==> config.mk <==
export PLATFORM = asap7
export DESIGN_NAME = cpu_clint
export DESIGN_NICKNAME = d
export VERILOG_FILES = /design/src/rtl/cpu_clint.sv
export SDC_FILE = /design/constraint.sdc
export NUM_CORES = 1
export LEC_CHECK = 0
export ABC_CLOCK_PERIOD_IN_PS = 2440
export BUFFER_PORTS_ARGS = -buffer_cell BUFx2_ASAP7_75t_R
export CAP_MARGIN = 20
export CORE_UTILIZATION = 30
export CORNER = TC
export CTS_CLUSTER_SIZE = 20
export DETAILED_ROUTE_END_ITERATION = 16
export PLACE_DENSITY_LB_ADDON = 0.05
export SLEW_MARGIN = 30
export SYNTH_ARGS = -nofsm -noshare
export SYNTH_HDL_FRONTEND = slang
export SYNTH_SLANG_ARGS = --single-unit
export TNS_END_PERCENT = 50
==> constraint.sdc <==
# times in ps, capacitances in fF
create_clock -name clk_i -period 2440 [get_ports clk_i]
set_clock_uncertainty 20 [all_clocks]
set_input_delay 488 -clock clk_i [delete_from_list [all_inputs] [get_ports clk_i]]
set_output_delay 488 -clock clk_i [all_outputs]
set_load 2 [all_outputs]
==> src/rtl/cpu_clint.sv <==
// Machine timer/software/external interrupt source feeding the CSR MIP bits; 1-cycle read latency, writes land at the issuing edge.
// Strobes may be issued every cycle; there is no backpressure.
module cpu_clint #(
  parameter int PRESCALE    = 50,
  parameter int SYNC_STAGES = 2
) (
  input  logic        clk_i,
  input  logic        reset_i,
  input  logic [2:0]  addr_i,
  input  logic        read_enable_i,
  output logic [31:0] read_data_o,
  input  logic        write_enable_i,
  input  logic [31:0] write_data_i,
  input  logic [3:0]  write_mask_i,
  input  logic        ext_irq_i,
  output logic        mtip_o,
  output logic        msip_o,
  output logic        meip_o
);

  localparam logic [15:0] PS_MAX = 16'(PRESCALE - 1);

  function automatic logic [31:0] merge_bytes(input logic [31:0] old_val,
                                              input logic [31:0] new_val,
                                              input logic [3:0]  mask);
    logic [31:0] r;
    r = old_val;
    for (int i = 0; i < 4; i++) begin
      if (mask[i]) r[8*i +: 8] = new_val[8*i +: 8];
    end
    return r;
  endfunction

  logic [15:0]            ps_q;
  logic [63:0]            mtime_q;
  logic [63:0]            mtimecmp_q;
  logic                   msip_q;
  logic                   pending_q;
  logic [SYNC_STAGES-1:0] sync_q;
  logic                   sync_d_q;
  logic                   rise_q;
  logic                   mtip_q;
  logic [31:0]            rdata_q;

  logic        tick;
  logic        wr_msip, wr_extclr, wr_cmp_lo, wr_cmp_hi, wr_mtime_lo, wr_mtime_hi;
  logic        ext_clr;
  logic [15:0] ps_nxt;
  logic [63:0] mtime_nxt;
  logic [31:0] rd_mux;

  always_comb begin
    wr_msip     = write_enable_i && (addr_i == 3'd0);
    wr_extclr   = write_enable_i && (addr_i == 3'd1);
    wr_cmp_lo   = write_enable_i && (addr_i == 3'd2);
    wr_cmp_hi   = write_enable_i && (addr_i == 3'd3);
    wr_mtime_lo = write_enable_i && (addr_i == 3'd4);
    wr_mtime_hi = write_enable_i && (addr_i == 3'd5);
    ext_clr     = wr_extclr && write_mask_i[0] && write_data_i[0];
    tick        = (ps_q == PS_MAX);
  end

  // A software write to either mtime half suppresses that cycle's increment and restarts the prescaler.
  always_comb begin
    mtime_nxt = mtime_q;
    ps_nxt    = ps_q + 16'd1;
    if (wr_mtime_lo) begin
      mtime_nxt[31:0] = merge_bytes(mtime_q[31:0], write_data_i, write_mask_i);
      ps_nxt          = 16'd0;
    end else if (wr_mtime_hi) begin
      mtime_nxt[63:32] = merge_bytes(mtime_q[63:32], write_data_i, write_mask_i);
      ps_nxt           = 16'd0;
    end else if (tick) begin
      mtime_nxt = mtime_q + 64'd1;
      ps_nxt    = 16'd0;
    end
  end

  always_comb begin
    rd_mux = 32'd0;
    case (addr_i)
      3'd0:    rd_mux = {31'd0, msip_q};
      3'd1:    rd_mux = {31'd0, pending_q};
      3'd2:    rd_mux = mtimecmp_q[31:0];
      3'd3:    rd_mux = mtimecmp_q[63:32];
      3'd4:    rd_mux = mtime_q[31:0];
      3'd5:    rd_mux = mtime_q[63:32];
      default: rd_mux = 32'd0;
    endcase
  end

  always_ff @(posedge clk_i or posedge reset_i) begin
    if (reset_i) begin
      ps_q       <= 16'd0;
      mtime_q    <= 64'd0;
      mtimecmp_q <= '1;
      msip_q     <= 1'b0;
      mtip_q     <= 1'b0;
      rdata_q    <= 32'd0;
    end else begin
      ps_q    <= ps_nxt;
      mtime_q <= mtime_nxt;
      if (wr_cmp_lo) mtimecmp_q[31:0]  <= merge_bytes(mtimecmp_q[31:0], write_data_i, write_mask_i);
      if (wr_cmp_hi) mtimecmp_q[63:32] <= merge_bytes(mtimecmp_q[63:32], write_data_i, write_mask_i);
      if (wr_msip && write_mask_i[0]) msip_q <= write_data_i[0];
      mtip_q  <= (mtime_q >= mtimecmp_q);
      rdata_q <= read_enable_i ? rd_mux : 32'd0;
    end
  end

  // Synchronizer, then a registered rising-edge pulse; a new edge beats a coincident clear.
  always_ff @(posedge clk_i or posedge reset_i) begin
    if (reset_i) begin
      sync_q    <= '0;
      sync_d_q  <= 1'b0;
      rise_q    <= 1'b0;
      pending_q <= 1'b0;
    end else begin
      sync_q   <= {sync_q[SYNC_STAGES-2:0], ext_irq_i};
      sync_d_q <= sync_q[SYNC_STAGES-1];
      rise_q   <= sync_q[SYNC_STAGES-1] && !sync_d_q;
      if (rise_q)       pending_q <= 1'b1;
      else if (ext_clr) pending_q <= 1'b0;
    end
  end

  assign read_data_o = rdata_q;
  assign mtip_o      = mtip_q;
  assign msip_o      = msip_q;
  assign meip_o      = pending_q;

endmodule

; ---- After elaboration in Yosys (flattened, before gate mapping)
; Cells that the tools add are included.
[word_totals]
ff_bits = 183
latchBits = 0
ramBits = 0
rom_bits = 0
input_bits = 44
output_inout_bits = 35
wordCells = 89
memories = 0
[op_classes]
add_sub_neg = 2
n_mul = 0
div_mod_pow = 0
order_cmp = 1
eq_ne = 15
shift = 0
mux = 15
bitwise_logic = 1
reduce_logical = 31
[ops]
columns = operator, n
row1 = case mux 32 bit (6 select lines), 1
row2 = 2-to-1 mux 32 bit, 4
row3 = "adder 64 x 1 -> 64 bit, second input constant", 1
row4 = >= comparator 64 bit, 1
row5 = 2-to-1 mux 64 bit, 1
row6 = 2-to-1 mux 16 bit, 3
row7 = 2-to-1 mux 8 bit, 4
row8 = AND reduction 3 bit, 8
row9 = "inequality test 2 bit, second input constant", 9
row10 = "adder 16 x 1 -> 16 bit, second input constant", 1
row11 = "equality test 16 x 6 -> 1 bit, second input constant", 1
row12 = AND reduction 2 bit, 8
row13 = logical AND 1 bit, 10
row14 = "equality test 3 x 2 -> 1 bit, second input constant", 2
row15 = "equality test 3 bit, second input constant", 2
row16 = nonzero test 2 bit, 3
row17 = "equality test 3 x 1 -> 1 bit, second input constant", 1
row18 = zero test 3 bit, 1
row19 = 2-to-1 mux 1 bit, 2
row20 = zero test 1 bit, 1
row21 = NOT 1 bit, 1

; ---- Longest topological paths before layout
[logic_depth]
word_depth = 6
ltp_mapped = 11
ltp_nobuf = 8

; ---- Least setup slack after synthesis
; No wires, ideal clock.
[synth_timing]
kind = input-to-reg
startpoint = in addr_i[2]
endpoint = reg mtime_q[14]
setup_time_ps = 18.9
arrival_time_ps = 780.2
required_ps = 2401.1
slack_ps = 1620.9
cell_stages = 11
cell_sequence = BUFx2 > INVx1 > OR3x1 > BUFx2 > NOR2x1 > OA21x2 > BUFx2 > OA21x2 > BUFx2 > OA21x2 > OA22x2
[synth_via]
elab_chain_len = 4
word_cells_on_any_way = 9
classes_between = eq/ne: 4 / mux: 1 / reduce/logical: 4
[synth_lines]
columns = item, line_no
row1 = from (decl), 9  ; input logic [2:0] addr_i,
row2 = equality test 3 bit (on tied branches), "57, 58"
row3 = logical AND 1 bit (on tied branches), "57, 58"
row4 = inequality test 2 bit (no line) / nonzero test 2 bit (equally long branches), -
row5 = AND reduction 3 bit (no line), -
row6 = to (signal assigned), 102  ; mtime_q <= mtime_nxt;
row7 = to (decl), 35  ; logic [63:0] mtime_q;
; Several ways; a longest one is shown, not always the timed one.
; A chain may end at the register's enable or synchronous reset.

; ---- Worst setup path in the final report
[layout_timing]
startpoint = in addr_i[2]
endpoint = reg mtime_q[53]
[layout_via]
elab_chain_len = 4
word_cells_on_any_way = 9
classes_between = eq/ne: 3 / mux: 1 / bitwise: 1 / reduce/logical: 4
[layout_lines]
columns = item, line_no
row1 = equality test 3 bit (on tied branches), "58, 57"
row2 = logical AND 1 bit (on tied branches), "58, 57"
row3 = "inequality test 2 bit (no line), or another cell as far along", -
row4 = AND reduction 3 bit (no line), -
; Several ways; a longest one is shown, not always the timed one.

==> reports/qor.csv <==
stage,metric,value,unit
timing,hold violation total from the final report,0,
worst_hold_path,hold path cells,1,
power,total power density per cell area,1480,mW/mm2
floorplan,width of the die,25.9,um
timing,final critical-path setup slack,1574,ps
yosys,Yosys reg bits,183,
worst_setup_path,Worst Path Required,2477,ps
placement,dpl cell area,183,um2
yosys,Area contributors post-synth,"DFFASRHQNx1_ASAP7_75t_R 41%, OA21x2_ASAP7_75t_R 8.1%, OAI22x1_ASAP7_75t_R 5.9%",
power,P_leak,140,nW
floorplan,number of top-level design ports,79,
yosys,Post-Synthesis Cell Area,171,um2
yosys,Netlist cell types,37,
route,Vias/cell,7.86,
yosys,share of synthesized area occupied by flip-flops and latches,40.6,%
clocking,"Clk Latency, worst-skew pair",86,ps
grt,global-route wire length before repair,7.03,mm
timing,headroom to the max-slew limit,31.6,%
worst_setup_path,arrival time at the worst endpoint,902,ps
route,count of routing violations after the opening detailed-route iteration,160,
worst_hold_path,class of the most critical hold timing path,reg2reg,
timing,RSZ-0062 raised after global routing,no,
route,Wirelength per Cell,3.01,um
clocking,clock tree from TritonCTS,done,
clocking,total setup buffers inserted after CTS,0,
clocking,H-tree depth reported by CTS,4,
yosys,instance count of the mapped netlist,1218,
status,status,"finished, final reports clean",
timing,final worst path period need,866,ps
final_layout,Final Util,33.8,%
route,DRC violations left,0,
clocking,clock-pin slew on the worst setup and hold paths,15,ps
yosys,mean cell area of the mapped netlist,0.140,um2
clocking,Resized cells post-CTS,0,
route,sum of routed wire length over all layers,4.82,mm
worst_hold_path,end of the worst hold path,sync_d_q,
final_layout,count of non-filler cells in the finished layout,1600,
yosys,most area-hungry cell type in the Yosys netlist,DFFASRHQNx1_ASAP7_75t_R,
placement,cell count after placement,1564,
timing,post-route clock period utilization,35.5,%
yosys,synthesis warning total,1,
placement,Setup Slack @ Placement,1474,ps
placement,HPWL Detailed,3.38,mm
worst_hold_path,Hold Path Origin,sync_q[1],
route,vias after detailed routing,12573,
floorplan,placeable core area,566,um2
final_layout,total number of nets in the final design,1455,
power,maximum vdd drop,566,uV
grt,GR Overflow Total,0,
worst_setup_path,critical path class,in2reg,
final_layout,cell area after layout,191,um2
floorplan,starting density of the core,30.2,%
final_layout,number of antenna diodes,0,
clocking,clock net sink count,183,
floorplan,site row count,88,
worst_setup_path,Worst Reg-to-Reg Cells,8,
timing,maximum clock frequency,1.15,GHz
worst_setup_path,CP Capture Type,flop,
worst_setup_path,worst-path fanout max,35,
timing,count of final setup violators,0,
worst_setup_path,capture instance of the worst register-to-register path,mtime_q[50],
route,number of routed nets with antenna violations,0,
yosys,area share of the largest cell type after synthesis,40.6,%
timing,final-layout setup total negative slack,0,ps
worst_setup_path,Worst setup SP type,input port,
job,count of maximum capacitance violations,0,
clocking,CTS max path bufs,2,
grt,largest net degree at the start of global routing,73,
route,number of iterations in the first detailed-routing pass,4,
placement,IO buf count,78,
final_layout,signed area change from the synthesized netlist to the final layout,12.0,%
floorplan,area of the die,669,um2
grt,global-route total usage across every layer,8.70,%
timing,"Slew Viols, Final",0,
clocking,Num CTS Buffers,17,
clocking,number of buffers added to fix hold violations after cts,0,
worst_setup_path,startpoint of the lowest-slack register-to-register path,mtime_q[0],
final_layout,fraction of final layout cells sized beyond drive strength 1,28.3,%
grt,via count of the first global-routing pass,11167,
placement,routability-driven placement congestion ratio,0.536,
worst_setup_path,Reg2Reg Setup Slack,1883,ps
power,Tot Pwr,0.282,mW
timing,hold_ws,23.6,ps
floorplan,Chip Height,25.9,um
timing,transition time at the pin with the least slew margin,219,ps
clocking,cell at the root of the clock tree,BUFx8_ASAP7_75t_R,
[power breakdown]
group / total [mW] / switching, mW / internal [mW]
logic: 0.0744 / 0.0327 / 0.0416
registers: 0.114 / 0.0239 / 0.0904
clock network: 0.0937 / 0.0405 / 0.0531
total: 0.282 / 0.0971 / 0.185
[cell usage in the layout, fill, tap and decap left out, types with 6 or more instances in the layout]
master                   count
INVx4_ASAP7_75t_R            6
MAJx2_ASAP7_75t_R           27
OR3x1_ASAP7_75t_R           60
BUFx2_ASAP7_75t_R           80
AND3x1_ASAP7_75t_R          23
AND5x1_ASAP7_75t_R           6
XNOR2x2_ASAP7_75t_R         39
BUFx16f_ASAP7_75t_R         17
AO221x1_ASAP7_75t_R          8
DFFASRHQNx1_ASAP7_75t_R    183
OA211x2_ASAP7_75t_R         12
INVx1_ASAP7_75t_R          130
OR5x1_ASAP7_75t_R           10
NOR2x1_ASAP7_75t_R          23
AO22x1_ASAP7_75t_R          36
XOR2x2_ASAP7_75t_R           7
AO32x1_ASAP7_75t_R          13
AND2x2_ASAP7_75t_R          20
AOI21x1_ASAP7_75t_R         10
OAI21x1_ASAP7_75t_R         33
OR4x1_ASAP7_75t_R           28
OA21x2_ASAP7_75t_R         136
AOI22x1_ASAP7_75t_R         27
OAI22x1_ASAP7_75t_R         69
BUFx3_ASAP7_75t_R            7
AO21x1_ASAP7_75t_R          86
OR2x2_ASAP7_75t_R           31
AND4x1_ASAP7_75t_R          10
NAND2x1_ASAP7_75t_R         80
TIEHIx1_ASAP7_75t_R        183
[critical path, stage by stage]
cell and delay (ps):
BUFx2_ASAP7_75t_R 25, INVx1_ASAP7_75t_R 24, OR3x1_ASAP7_75t_R 22, BUFx3_ASAP7_75t_R 66, NOR2x1_ASAP7_75t_R 25, BUFx3_ASAP7_75t_R 48
OR3x1_ASAP7_75t_R 73, OR5x1_ASAP7_75t_R 58, OAI21x1_ASAP7_75t_R 14, OA21x2_ASAP7_75t_R 24, OR2x2_ASAP7_75t_R 18
[worst max path at each step]
| stage | startpoint | to | depth (start not counted) |
|---|---|---|---|
| CTS | addr_i[2] | ps_q[14] | 8 |
| finish | addr_i[2] | mtime_q[53] | 11 |
| global placement | addr_i[2] | ps_q[14] | 8 |
| floorplan | reset_i | mtimecmp_q[0] | 1 |
| detailed placement | addr_i[2] | ps_q[14] | 8 |
| global route | addr_i[2] | mtime_q[40] | 11 |
[state kept, by name, indices dropped and copies added (netlist names)]
name and flops:
rise_q 1, sync_q 2, ps_q 16, meip_o 1, mtimecmp_q 64, msip_o 1, mtime_q 64, mtip_o 1
read_data_o 32, sync_d_q 1
[layout make-up]
cell class,instances,area [um2]
Clock buffer,21,5.86
Clock inverter,11,1.30
Fill cell,2809,375
Inverter,131,5.77
Multi-Input combinational cell,804,88.3
Sequential cell,183,69.4
Tap cell,176,5.13
Tie cell,183,8.00
Timing Repair Buffer,91,7.55
[synthesized netlist by cell type]
master	number
XNOR2x2_ASAP7_75t_R	39
MAJx2_ASAP7_75t_R	27
OR4x2_ASAP7_75t_R	1
AND2x2_ASAP7_75t_R	20
OAI22x1_ASAP7_75t_R	69
OR5x1_ASAP7_75t_R	10
AO21x1_ASAP7_75t_R	86
AOI21x1_ASAP7_75t_R	10
NOR2x1_ASAP7_75t_R	23
AO22x1_ASAP7_75t_R	36
AO221x1_ASAP7_75t_R	8
DFFASRHQNx1_ASAP7_75t_R	183
BUFx3_ASAP7_75t_R	3
AND5x1_ASAP7_75t_R	6
AOI221x1_ASAP7_75t_R	1
NAND2x1_ASAP7_75t_R	80
INVx1_ASAP7_75t_R	131
NOR3x1_ASAP7_75t_R	1
TIEHIx1_ASAP7_75t_R	1
OA21x2_ASAP7_75t_R	136
BUFx6f_ASAP7_75t_R	2
OR4x1_ASAP7_75t_R	28
OR2x2_ASAP7_75t_R	31
AOI211x1_ASAP7_75t_R	1
AOI22x1_ASAP7_75t_R	27
XOR2x2_ASAP7_75t_R	7
OA221x2_ASAP7_75t_R	1
OA211x2_ASAP7_75t_R	12
OR3x1_ASAP7_75t_R	60
AND3x1_ASAP7_75t_R	23
OAI21x1_ASAP7_75t_R	33
AO22x2_ASAP7_75t_R	1
OA22x2_ASAP7_75t_R	3
AND4x1_ASAP7_75t_R	10
AO32x1_ASAP7_75t_R	13
OA222x2_ASAP7_75t_R	1
BUFx2_ASAP7_75t_R	94
[layer usage]
| layer | global-route usage, % | up-vias | wire length (um) |
|---|---|---|---|
| M1 | - | 4510 | - |
| M2 | 20.9 | 7521 | 2110 |
| M3 | 17.4 | 463 | 2370 |
| M4 | 2.13 | 79 | 237 |
| M5 | 1.97 | 0 | 94 |
| M6 | 0 | 0 | 0 |
| M7 | 0 | - | 0 |
[logic make-up (layout without fill, tap and decap cells)]
kind of cell,after synthesis,after routing,synth area share [%]
AO/OA/AOI/OAI,438,438,29.6
AND/OR/NAND/NOR,293,293,15.7
buffers and inverters,230,254,7.69
flip-flops,183,183,40.6
XOR/XNOR,46,46,4.32
adder cells (fa/ha/maj),27,27,2.07
other,1,183,0.0256
Power figures use the tool's default switching activity.
